## config.mk

```make
export PLATFORM = asap7
export DESIGN_NAME = memory_unit
export DESIGN_NICKNAME = d
export VERILOG_FILES = /design/src/rtl/memory_unit_pkg.sv /design/src/rtl/memory_unit.sv
export SDC_FILE = /design/constraint.sdc
export NUM_CORES = 1
export LEC_CHECK = 0
export BUFFER_PORTS_ARGS = -buffer_cell BUFx2_ASAP7_75t_R
export CAP_MARGIN = 20
export CORE_UTILIZATION = 30
export CORNER = TC
export DETAILED_ROUTE_END_ITERATION = 10
export HOLD_SLACK_MARGIN = 8.0
export PLACE_DENSITY = 0.46
export REMOVE_ABC_BUFFERS = 1
export SLEW_MARGIN = 15
export SYNTH_ARGS = -nofsm -noshare
export SYNTH_HDL_FRONTEND = slang
export SYNTH_SLANG_ARGS = --single-unit
export TNS_END_PERCENT = 50
```

## constraint.sdc

```tcl
# times in ps, capacitances in fF
create_clock -name clk_in -period 1170 [get_ports clk_in]
set_clock_uncertainty 10 [all_clocks]
set_input_delay 175.5 -clock clk_in [delete_from_list [all_inputs] [get_ports clk_in]]
set_output_delay 175.5 -clock clk_in [all_outputs]
set_load 5 [all_outputs]
```

## src/rtl/memory_unit_pkg.sv

```systemverilog
// Shared encodings for the memory unit and the load/store buffer.
package memory_unit_pkg;

  typedef enum logic [1:0] {
    ST_IDLE  = 2'd0,
    ST_LOAD  = 2'd1,
    ST_STORE = 2'd2,
    ST_FETCH = 2'd3
  } mem_state_e;

  localparam logic [1:0]  LEN_BYTE        = 2'b00;
  localparam logic [1:0]  LEN_HALF        = 2'b01;
  localparam logic [1:0]  LEN_WORD        = 2'b10;
  localparam logic [31:0] IO_MASK_DEFAULT = 32'h0003_0000;

  // The reserved length code is treated as a full word.
  function automatic logic [2:0] len_to_bytes(input logic [1:0] len);
    case (len)
      LEN_BYTE: return 3'd1;
      LEN_HALF: return 3'd2;
      default:  return 3'd4;
    endcase
  endfunction

endpackage

```

## src/rtl/memory_unit.sv

```systemverilog
// Byte-serial memory controller: arbitrates LSB and fetch requests onto the 8-bit
// RAM/IO bus and assembles little-endian results with a one-cycle completion pulse.
module memory_unit
  import memory_unit_pkg::*;
#(
  parameter int          LSB_CAP_BIT = 3,
  parameter logic [31:0] IO_MASK     = IO_MASK_DEFAULT
) (
  input  logic                   clk_in,
  input  logic                   rst_in,
  input  logic                   rdy_in,
  input  logic                   clear,
  input  logic                   lsb_req,
  input  logic [LSB_CAP_BIT-1:0] lsb_pos,
  input  logic                   lsb_ls,
  input  logic [1:0]             lsb_len,
  input  logic [31:0]            lsb_addr,
  input  logic [31:0]            lsb_wdata,
  output logic                   lsb_busy,
  output logic                   lsb_finished,
  output logic [31:0]            lsb_rdata,
  output logic [LSB_CAP_BIT-1:0] lsb_done_pos,
  input  logic                   if_req,
  input  logic [31:0]            if_addr,
  output logic                   if_done,
  output logic [31:0]            if_inst,
  input  logic [7:0]             mem_din,
  output logic [7:0]             mem_dout,
  output logic [31:0]            mem_a,
  output logic                   mem_wr,
  input  logic                   io_buffer_full
);

  mem_state_e             state_q, state_d;
  logic [2:0]             k_q, k_d;
  logic [2:0]             n_q, n_d;
  logic [31:0]            addr_q, addr_d;
  logic [31:0]            wdata_q, wdata_d;
  logic [LSB_CAP_BIT-1:0] pos_q, pos_d;
  logic [31:0]            acc_q, acc_d;
  logic                   clear_seen_q, clear_seen_d;
  logic                   lsb_finished_q, lsb_finished_d;
  logic [31:0]            lsb_rdata_q, lsb_rdata_d;
  logic [LSB_CAP_BIT-1:0] lsb_done_pos_q, lsb_done_pos_d;
  logic                   if_done_q, if_done_d;
  logic [31:0]            if_inst_q, if_inst_d;
  logic [7:0]             din_hold_q, din_hold_d;
  logic                   hold_valid_q, hold_valid_d;

  logic [7:0]  rx_byte;
  logic [1:0]  byte_idx;
  logic [31:0] acc_next;
  logic [31:0] wdata_shift;
  logic [31:0] cur_addr;
  logic        io_region;
  logic        store_ok;

  // A byte returned while frozen is parked so it is not lost when the bus moves on.
  assign rx_byte     = hold_valid_q ? din_hold_q : mem_din;
  assign byte_idx    = k_q[1:0] - 2'd1;
  assign acc_next    = acc_q | ({24'd0, rx_byte} << {byte_idx, 3'b000});
  assign wdata_shift = wdata_q >> {k_q[1:0], 3'b000};
  assign cur_addr    = addr_q + {29'd0, k_q};
  assign io_region   = (addr_q & IO_MASK) == IO_MASK;
  assign store_ok    = !(io_region && io_buffer_full);

  assign lsb_busy     = (state_q != ST_IDLE);
  assign lsb_finished = lsb_finished_q;
  assign lsb_rdata    = lsb_rdata_q;
  assign lsb_done_pos = lsb_done_pos_q;
  assign if_done      = if_done_q;
  assign if_inst      = if_inst_q;

  always_comb begin
    state_d        = state_q;
    k_d            = k_q;
    n_d            = n_q;
    addr_d         = addr_q;
    wdata_d        = wdata_q;
    pos_d          = pos_q;
    acc_d          = acc_q;
    clear_seen_d   = clear_seen_q;
    lsb_finished_d = 1'b0;
    lsb_rdata_d    = lsb_rdata_q;
    lsb_done_pos_d = lsb_done_pos_q;
    if_done_d      = 1'b0;
    if_inst_d      = if_inst_q;
    din_hold_d     = din_hold_q;
    hold_valid_d   = 1'b0;
    mem_a          = 32'd0;
    mem_dout       = 8'd0;
    mem_wr         = 1'b0;

    case (state_q)
      ST_LOAD, ST_FETCH: begin
        if (k_q < n_q) mem_a = cur_addr;
      end
      ST_STORE: begin
        mem_a    = cur_addr;
        mem_dout = wdata_shift[7:0];
        mem_wr   = rdy_in && store_ok;
      end
      default: ;
    endcase

    if (!rdy_in) begin
      lsb_finished_d = lsb_finished_q;
      if_done_d      = if_done_q;
      hold_valid_d   = hold_valid_q;
      if (!hold_valid_q) begin
        din_hold_d   = mem_din;
        hold_valid_d = 1'b1;
      end
    end else begin
      case (state_q)
        ST_IDLE: begin
          if (!clear) begin
            if (lsb_req) begin
              addr_d       = lsb_addr;
              n_d          = len_to_bytes(lsb_len);
              wdata_d      = lsb_wdata;
              pos_d        = lsb_pos;
              k_d          = 3'd0;
              acc_d        = 32'd0;
              clear_seen_d = 1'b0;
              state_d      = lsb_ls ? ST_STORE : ST_LOAD;
            end else if (if_req) begin
              addr_d  = if_addr;
              n_d     = 3'd4;
              k_d     = 3'd0;
              acc_d   = 32'd0;
              state_d = ST_FETCH;
            end
          end
        end
        ST_LOAD, ST_FETCH: begin
          if (clear) begin
            state_d = ST_IDLE;
          end else begin
            if (k_q != 3'd0) acc_d = acc_next;
            if (k_q == n_q) begin
              state_d = ST_IDLE;
              if (state_q == ST_LOAD) begin
                lsb_finished_d = 1'b1;
                lsb_rdata_d    = acc_next;
                lsb_done_pos_d = pos_q;
              end else begin
                if_done_d = 1'b1;
                if_inst_d = acc_next;
              end
            end else begin
              k_d = k_q + 3'd1;
            end
          end
        end
        ST_STORE: begin
          // Stores cannot be undone on the bus, so a flush only silences the pulse.
          if (clear) clear_seen_d = 1'b1;
          if (store_ok) begin
            if (k_q == n_q - 3'd1) begin
              state_d = ST_IDLE;
              if (!clear_seen_q && !clear) begin
                lsb_finished_d = 1'b1;
                lsb_rdata_d    = 32'd0;
                lsb_done_pos_d = pos_q;
              end
            end else begin
              k_d = k_q + 3'd1;
            end
          end
        end
        default: state_d = ST_IDLE;
      endcase
    end
  end

  always_ff @(posedge clk_in or negedge rst_in) begin
    if (!rst_in) begin
      state_q        <= ST_IDLE;
      k_q            <= 3'd0;
      n_q            <= 3'd0;
      addr_q         <= 32'd0;
      wdata_q        <= 32'd0;
      pos_q          <= '0;
      acc_q          <= 32'd0;
      clear_seen_q   <= 1'b0;
      lsb_finished_q <= 1'b0;
      lsb_rdata_q    <= 32'd0;
      lsb_done_pos_q <= '0;
      if_done_q      <= 1'b0;
      if_inst_q      <= 32'd0;
      din_hold_q     <= 8'd0;
      hold_valid_q   <= 1'b0;
    end else begin
      state_q        <= state_d;
      k_q            <= k_d;
      n_q            <= n_d;
      addr_q         <= addr_d;
      wdata_q        <= wdata_d;
      pos_q          <= pos_d;
      acc_q          <= acc_d;
      clear_seen_q   <= clear_seen_d;
      lsb_finished_q <= lsb_finished_d;
      lsb_rdata_q    <= lsb_rdata_d;
      lsb_done_pos_q <= lsb_done_pos_d;
      if_done_q      <= if_done_d;
      if_inst_q      <= if_inst_d;
      din_hold_q     <= din_hold_d;
      hold_valid_q   <= hold_valid_d;
    end
  end

endmodule
```

==> run metrics, run 1 <==
Core ar.=~480 µm²; Layout area overhead=21.5%; port buffer count=around 230; Hold Path Origin=if_done; Min-Delay Path Depth=1; Crit Path Category=reg -> out; syn avg cell area=0.140 µm²; r2r endpoint=addr_q[8]; DR DRC count=0; initial core utilization=between 30% and 40%; fillers=around 2,500; Routed WL=around 3800 µm; Slew @ Worst Pin=245 ps; largest net degree at the start of global routing=72; launching element type of the critical path=flip-flop; CTS tree=built; total number of vias=10,500; setup tns final=0 ps; Final nets=1,526; MaxCap Viol Count=0; sequential element share of the synthesized area=approximately half; share of layout cells above drive strength 1=between 30% and 40%; Via-to-Cell Ratio=around 6.7; vias in the first global route=approximately 10,000; Hold Crit Class=reg -> reg; clock sinks=approximately 190; setup repair after global routing missed its margin=false; Tmin final=just over 700 ps; Routed Antenna Nets=0; pre-CTS WS=about 530 ps; Cells after Synth=approximately 1,000; Endpoint, Worst Hold=if_done; antenna cells=0; height of the chip=between 20 and 25 µm; Die X=between 20 and 25 µm; arrival time worst endpoint=about 540 ps; global-route wire length before repair=approximately 5700 µm; Inserted Clock Buffers=17; H-tree levels=4; Pwr Density=just under 6000 mW/mm²; clk slew on worst S/H paths=13 ps; worst setup margin=449 ps; boundary pin count=approximately 230; count of cell types in the netlist=35; dpl cells=between 1,500 and 2,000; Reg2Reg Setup Slack=around 700 ps; hold_buf cts=0; root buffer cell=BUFx8; Max-slew headroom=a little under a quarter; final setup fails=0; crit-path max FO=32; Worst IR Drop VDD=a little over 2 mV; Reg2Reg Depth=7; Leak=between 100 and 150 nW; clock buffer depth=2; placer congestion estimate=0.536; Fmax=around 1400 MHz; status=complete, no violations; final hold vios=0; Avg WL per Cell=about 2.4 µm; Syn. warnings=1; post-CTS setup buffers=0; flops & latches, synth=between 150 and 200; FFs w/ async S/R, synth=100%; Synth Cell Area=146 µm²; RR Startpoint=k_q[0]; Worst setup EP type=output pin; die area=578 µm²; cts repair resizes=0; Row Count=81; max-slew violation total from the final report=0; post-route clock period utilization=61.7%; Total GRT Usage=a little under 8%; critical path required time=985 ps; grt total ovfl=0; Detailed Routing Iterations Pass 1=4; Clk Latency, worst-skew pair=82 ps; detailed placement HPWL=about 2600 µm; fin cells=between 1,500 and 2,000; Iter 0 DRT Violations=197; Top FF cell, synth=DFFASRHQNx1
## worst max path at each step
stage / startpoint / to / slack, ps / depth (start not counted)
floorplan: k_q[0] / n_q[0] / 461 / 5
global placement: k_q[1] / mem_a[23] / 535 / 6
finish: k_q[1] / mem_a[23] / 449 / 6
global route: k_q[1] / mem_a[23] / 411 / 6
CTS: k_q[1] / mem_a[23] / 434 / 6
detailed placement: k_q[1] / mem_a[23] / 527 / 6
## cells in the final DEF, fill, tap and decap left out, types with 3 or more instances in the layout
master / Yosys / routed
NAND2x1: 78 / 78
XOR2x2: 15 / 15
AO32x1: 3 / 3
OA211x2: 55 / 55
BUFx2: 69 / 230
DFFASRHQNx1: 186 / 186
BUFx16f: 0 / 16
OR2x2: 7 / 7
BUFx3: 2 / 10
INVx3: 0 / 3
OR4x1: 9 / 9
OR3x1: 18 / 18
AND2x2: 76 / 76
AOI21x1: 13 / 13
AO21x1: 141 / 141
TIEHIx1: 1 / 186
OR5x1: 6 / 6
OAI21x1: 46 / 46
AND4x1: 3 / 3
INVx1: 133 / 133
NOR2x1: 20 / 20
OA21x2: 84 / 84
AND3x1: 55 / 55
XNOR2x2: 5 / 5
## routing by layer
metal	vias to the layer above	GRT usage [%]	wire [µm]
M5	0	2.35	133
M1	4005	-	-
M7	-	0	0
M6	0	0	0
M4	127	3.99	309
M3	471	14.7	1740
M2	5933	18.2	1570
## registers in the layout (all words and copies together), names as in the netlist
register      count
acc_q            32
addr_q           32
if_inst          32
lsb_rdata        32
wdata_q          32
din_hold_q        8
k_q               3
lsb_done_pos      3
n_q               3
pos_q             3
state_q           2
clear_seen_q      1
hold_valid_q      1
if_done           1
lsb_finished      1
## logic make-up after synthesis
family | after synthesis | synth area share [%]
xor gates and xnor gates | 20 | 2.20
AOI/OAI and AO/OA | 348 | 24.4
buffers and inverters | 207 | 7.81
DFF | 186 | 48.4
and+or+nand+nor | 276 | 16.9
other | 1 | 0.0300
adders and majority gates | 2 | 0.230
## layout make-up
class	count	area (µm²)	share of cell area [%]
Sequential cell	186	70.5	39.8
Multi-Input combinational cell	646	63.7	36.0
Timing Repair Buffer	237	17.5	9.87
Tie cell	186	8.14	4.60
Clock buffer	23	6.01	3.39
Inverter	134	5.88	3.32
Tap cell	162	4.72	2.67
Clock inverter	6	0.496	0.280
## synth_stat cells, types with 2 or more instances
master       count  share of area, %
OR4x1            9              0.63
AND3x1          55               3.3
NAND2x1         78               4.7
BUFx3            2              0.12
OAI21x1         46               3.7
OA211x2         55               4.4
BUFx2           69               3.5
INVx1          133               4.0
OA21x2          84               5.9
XOR2x2          15               1.7
OA31x2           2              0.30
BUFx6f           2              0.20
AO32x1           3              0.24
AO21x1         141               8.5
NOR2x1          20               1.2
AOI21x1         13               1.0
OR3x1           18               1.1
AND4x1           3              0.21
DFFASRHQNx1    186                48
OR5x1            6              0.48
AND2x2          76               4.6
XNOR2x2          5              0.55
OR2x2            7              0.42
## critical path: stages (launching register included)
cell,delay (ps)
DFFASRHQNx1,118
INVx1,74
NAND2x1,16
AO21x1,23
AO21x1,84
OA211x2,88
BUFx2,30
## through the flow
| stage | power (W) | area [µm²] | utilization, % | hold slack, ps |
|---|---|---|---|---|
| 4_1_cts | 0.00103 | 177 | 36.8 | 47.3 |
| 6_report | 0.00102 | 177 | 36.8 | 46.7 |
| 2_1_floorplan | 0.000718 | 148 | - | 44.9 |
| 3_3_place_gp | 0.000842 | 170 | 35.5 | 47.1 |
| 5_1_grt | 0.00106 | 177 | 36.8 | 49.1 |
| 3_5_place_dp | 0.000842 | 170 | 35.5 | 47.7 |
## power breakdown
group          switching [W]  internal, W
logic               0.000293     0.000227
clock network      0.0000768     0.000109
registers          0.0000586     0.000255
total               0.000428     0.000591
(Power assumes the default switching activity.)
==> run 2: changes to the inputs <==
==> constraint.sdc (replaced) <==
# times in ps, capacitances in fF
create_clock -name clk_in -period 708 [get_ports clk_in]
set_clock_uncertainty 10 [all_clocks]
set_input_delay 106.2 -clock clk_in [delete_from_list [all_inputs] [get_ports clk_in]]
set_output_delay 106.2 -clock clk_in [all_outputs]
set_load 5 [all_outputs]
==> run metrics, run 2 (synthesis gave the netlist of run 1 again) <==
crit-path max FO=24 (-25%); height of the chip=24.0 µm (unchanged); post-route clock period utilization=a little over four fifths; root buffer cell=BUFx8; fin cells=1,588 (+0.51%); Die X=24.0 µm (unchanged); clock buffer depth=2 (unchanged); worst setup margin=107 ps (-342 ps); dpl cells=1,555 (+0.26%); RR Startpoint=k_q[0]; arrival time worst endpoint=485 ps (-51 ps); Fmax=between 1500 and 2000 MHz; Routed Antenna Nets=0 (unchanged); setup tns final=0 ps (unchanged); Final nets=1,531 (+0.33%); post-CTS setup buffers=0 (unchanged); largest net degree at the start of global routing=101 (+40%); critical path required time=592 ps (-393 ps); clk slew on worst S/H paths=15 ps (+2 ps); Reg2Reg Setup Slack=231 ps (-468 ps); CTS tree=built; Core ar.=481 µm² (unchanged); Storage cell area=70.5 µm² (unchanged); Iter 0 DRT Violations=315 (+60%); Clk Latency, worst-skew pair=91 ps (+9 ps); pre-CTS WS=199 ps (-329 ps); boundary pin count=228 (unchanged); Crit Path Category=reg -> out; detailed placement HPWL=2560 µm (-2.0%); Hold Crit Class=in -> async; cts repair resizes=0 (unchanged); Layout area overhead=22.5%; placer congestion estimate=0.531 (-0.88%); launching element type of the critical path=flip-flop; vias in the first global route=9,857 (+0.030%); fin area=178 µm² (+0.85%); fillers=2,401 (-3.1%); Inserted Clock Buffers=17 (unchanged); total number of vias=10,600 (+0.40%); grt total ovfl=0 (unchanged); status=complete, no violations; Avg WL per Cell=2.36 µm (-0.48%); share of layout cells above drive strength 1=36.7% (+0.36 points); worst setup path start=k_q[1]; Tmin final=601 ps; hold_buf cts=0 (unchanged); most frequent cells in the layout=BUFx2 (229), DFFASRHQNx1 (186), TIEHIx1 (186), AO21x1 (141), INVx1 (133); footprint of the multi-input gates=63.7 µm² (unchanged); Max-slew headroom=24.4% (+1.2 points); die area=578 µm² (unchanged); initial core utilization=30.3% (unchanged); total power=0.00171 W (+68%); Detailed Routing Iterations Pass 1=3 (-1); Leak=129 nW (+1.8%); Pwr Density=9600 mW/mm² (+67%); H-tree levels=4 (unchanged); Via-to-Cell Ratio=6.66 (-0.11%); commonest non-fill, non-tap cell in the layout=BUFx2; final hold vios=0 (unchanged); antenna cells=0 (unchanged); clock sinks=186 (unchanged); global-route wire length before repair=5680 µm (about the same); port buffer count=227 (unchanged); Slew @ Worst Pin=242 ps (-3.69 ps); MaxCap Viol Count=0 (unchanged); Worst setup EP type=output pin; placed inst area=171 µm² (+0.27%); DR DRC count=0 (unchanged); max-slew violation total from the final report=0 (unchanged); Worst IR Drop VDD=3.51 mV (+71%); Row Count=81 (unchanged); Total GRT Usage=7.94% (+0.019 points); final setup fails=0 (unchanged); Routed WL=3760 µm (about the same); setup repair after global routing missed its margin=false
run 2: cell types whose count changed in the layout (fill, tap and decap cells not counted), sizes merged:
cell,change
BUF,+7
INV,+1
run 2: final timing paths:
kind / end / cells past startpoint
min in group clk_in: wdata_q[19] / 2
setup / recovery: mem_a[8] / 8
hold / removal: lsb_rdata[11] / 1
hold reg to reg: if_done / 1
setup reg to reg: if_inst[25] / 8
max in group asynchronous: state_q[0] / 2
run 2: per-stage QoR:
step / hold slack (ps) / utilization, %
5_1_grt: 16.2 / 37.1
3_3_place_gp: 47.0 / 35.6
6_report: 20.6 / 37.1
2_1_floorplan: 44.9 / -
3_5_place_dp: 47.7 / 35.6
4_1_cts: 24.2 / 37.0
run 2: layout make-up:
type	count	share of cell area (%)
Sequential cell	186	39.5
Multi-Input combinational cell	646	35.7
Timing Repair Buffer	242	10.3
Tie cell	186	4.56
Clock buffer	25	3.59
Inverter	134	3.29
Tap cell	162	2.65
Clock inverter	7	0.392
run 2: power breakdown:
group	internal (W)	switching, W	total, W
Clock	0.000193	0.000134	0.000327
Sequential	0.000420	0.0000914	0.000512
Combinational	0.000379	0.000495	0.000874
run 2: worst max-delay path, stage by stage, from the launching register on:
cell,delay [ps]
DFFASRHQNx1,55
BUFx3,39
INVx1,46
NAND2x1,25
AO21x1,21
AO21x1,80
BUFx3,52
AND3x1,30
BUFx2,28
run 2: metal layers:
layer / part of all wire [%] / up-vias / global-route usage [%] / wire length (µm)
M1: - / 4018 / - / -
M7: 0 / - / 0 / 0
M4: 8.5 / 128 / 3.86 / 321
M5: 3.2 / 0 / 2.20 / 120
M2: 42 / 5962 / 18.3 / 1590
M6: 0 / 0 / 0 / 0
M3: 46 / 470 / 14.9 / 1730
==> run 3: changes to the inputs <==
--- a/config.mk
+++ b/config.mk
@@ -11,7 +11,7 @@
 export CORNER = TC
 export DETAILED_ROUTE_END_ITERATION = 10
 export HOLD_SLACK_MARGIN = 8.0
-export PLACE_DENSITY = 0.46
+export PLACE_DENSITY = 0.48
 export REMOVE_ABC_BUFFERS = 1
 export SLEW_MARGIN = 15
 export SYNTH_ARGS = -nofsm -noshare
==> constraint.sdc (replaced) <==
# times in ps, capacitances in fF
create_clock -name clk_in -period 484 [get_ports clk_in]
set_clock_uncertainty 10 [all_clocks]
set_input_delay 72.6 -clock clk_in [delete_from_list [all_inputs] [get_ports clk_in]]
set_output_delay 72.6 -clock clk_in [all_outputs]
set_load 5 [all_outputs]
==> run metrics, run 3 (synthesis gave the netlist of run 1 again) <==
status=complete, but fails checks; failing checks=setup timing; root buffer cell=BUFx8; DR DRC count=0 (unchanged); global-route wire length before repair=5850 µm (+3.1%); Hold Crit Class=in -> reg; Hold Path Origin=rdy_in; Min-Delay Path Depth=2; Via-to-Cell Ratio=6.73 (+1.1%); Worst IR Drop VDD=5.18 mV (+48%); placer congestion estimate=0.520 (-2.1%); max-slew violation total from the final report=0 (unchanged); largest net degree at the start of global routing=78 (-23%); Final nets=1,592 (+4.0%); footprint of the multi-input gates=64.0 µm² (+0.50%); initial core utilization=30.3% (unchanged); detailed placement HPWL=2580 µm (+0.86%); clock sinks=186 (unchanged); clk slew on worst S/H paths=14 ps (about the same); Routed WL=3850 µm (+2.5%); Inserted Clock Buffers=17 (unchanged); H-tree levels=4 (unchanged); Reg2Reg Depth=9 (+1); Total GRT Usage=8.16% (+0.23 points); CTS tree=built; Tmin final=roughly 510 ps; Crit Path Category=reg -> out; antenna cells=0 (unchanged); final hold vios=0 (unchanged); die area=578 µm² (unchanged); grt total ovfl=0 (unchanged); Routed Antenna Nets=0 (unchanged); post-route clock period utilization=105%; Row Count=81 (unchanged); placed inst area=172 µm² (+0.85%); M2 wire length=1560 µm (-1.5%); most frequent cells in the layout=BUFx2 (231), DFFASRHQNx1 (186), TIEHIx1 (186), AO21x1 (141), INVx1 (132); Detailed Routing Iterations Pass 1=3 (unchanged); crit-path max FO=6 (-75%); critical path required time=401 ps (-190 ps); Max-slew headroom=26.6% (+2.1 points); r2r endpoint=lsb_rdata[15]; RR Startpoint=k_q[0]; Fmax=slightly below 2000 MHz; fin area=186 µm² (+4.1%); Worst setup EP type=output pin; routed wire length on M3=1830 µm (+5.7%); Pwr Density=14,100 mW/mm² (+47%); launching element type of the critical path=flip-flop; Clk Latency, worst-skew pair=88 ps (-4 ps); final setup fails=13 (+13); boundary pin count=228 (unchanged); arrival time worst endpoint=423 ps (-62 ps); Die X=24.0 µm (unchanged); commonest non-fill, non-tap cell in the layout=BUFx2; Leak=140 nW (+7.8%); hold slack=11.7 ps (-8.85 ps); Storage cell area=70.5 µm² (unchanged); share of layout cells above drive strength 1=39.5% (+2.7 points); Endpoint, Worst Hold=if_done; total power=0.00262 W (+53%); MaxCap Viol Count=0 (unchanged); vias in the first global route=10,400 (+5.3%); clock buffer depth=2 (unchanged); total number of vias=11,100 (+5.0%); Iter 0 DRT Violations=262 (-17%); M4 WL=339 µm (+5.6%); Layout area overhead=27.5%; Slew @ Worst Pin=235 ps (-6.85 ps); Avg WL per Cell=2.33 µm (-1.3%); Reg2Reg Setup Slack=78 ps (-153 ps); fillers=2,456 (+2.3%); setup repair after global routing missed its margin=true; port buffer count=227 (unchanged); Core ar.=481 µm² (unchanged); Util after Layout=38.6% (+1.5 points); worst setup margin=-22.0 ps (-129 ps); height of the chip=24.0 µm (unchanged)
[run 3: cell count changes in the layout (fill, tap and decap cells not counted), sizes merged]
| cell | change |
|---|---|
| BUF | +55 |
| CKINVDC | +4 |
| INV | +1 |
| OR3 | +1 |
[run 3: power breakdown]
| part | internal (W) | switching [W] | leakage [nW] | total [W] |
|---|---|---|---|---|
| sequential | 0.000614 | 0.000108 | 30.2 | 0.000723 |
| combinational | 0.000641 | 0.000777 | 98.5 | 0.00142 |
| clock | 0.000273 | 0.000210 | 10.8 | 0.000484 |
[run 3: per-stage QoR]
step | setup TNS (ps) | worst slack, ps | cells
floorplan | -20631 | -225 | 1152
global placement | 0 | 35.4 | 1571
detailed placement | 0 | 34.1 | 1571
CTS | -176 | -25.6 | 1641
global route | -341 | -31.9 | 1649
finish | -139 | -22.0 | 1649
[run 3: final cells by class]
cell class	count	area share [%]
multi-input combinational	647	34.5
timing repair buffer	302	13.1
tie	186	4.38
clock buffer	20	3.17
inverter	134	3.17
sequential	186	38.0
tap	162	2.54
clock inverter	12	1.13
[run 3: layer usage]
| layer | global-route usage [%] | share of wire [%] | vias up |
|---|---|---|---|
| M7 | 0 | 0 | - |
| M6 | 0 | 0 | 0 |
| M5 | 2.33 | 3.1 | 0 |
| M4 | 3.71 | 8.8 | 132 |
| M3 | 15.9 | 47 | 545 |
| M2 | 18.2 | 41 | 6286 |
| M1 | - | - | 4142 |
[run 3: how the worst max path moves through the flow]
stage,startpoint,to,slack [ps],cells past startpoint
6_report,addr_q[10],mem_a[31],-22,8
5_1_grt,addr_q[6],mem_a[31],-32,8
4_1_cts,k_q[0],mem_a[26],-26,9
3_5_place_dp,addr_q[10],mem_a[29],34,7
3_3_place_gp,addr_q[10],mem_a[29],35,7
2_1_floorplan,k_q[0],n_q[0],-225,5
[run 3: worst max-delay path, stage by stage, from the launching register on]
cell and delay (ps):
DFFASRHQNx1 61, OR5x1 54, OR4x1 46, BUFx3 23, OR3x2 45, OR3x1 34, XOR2x2 35, AND2x4 18
BUFx6f 18
[run 3: what timing repair did]
action,CTS,global route
hold buffers,22,2
setup buffers,14,6
gates cloned,2,0
gates resized for setup,52,12
pin swaps,28,19
hold endpoints to repair,49,8
endpoints found under the setup margin,32,28
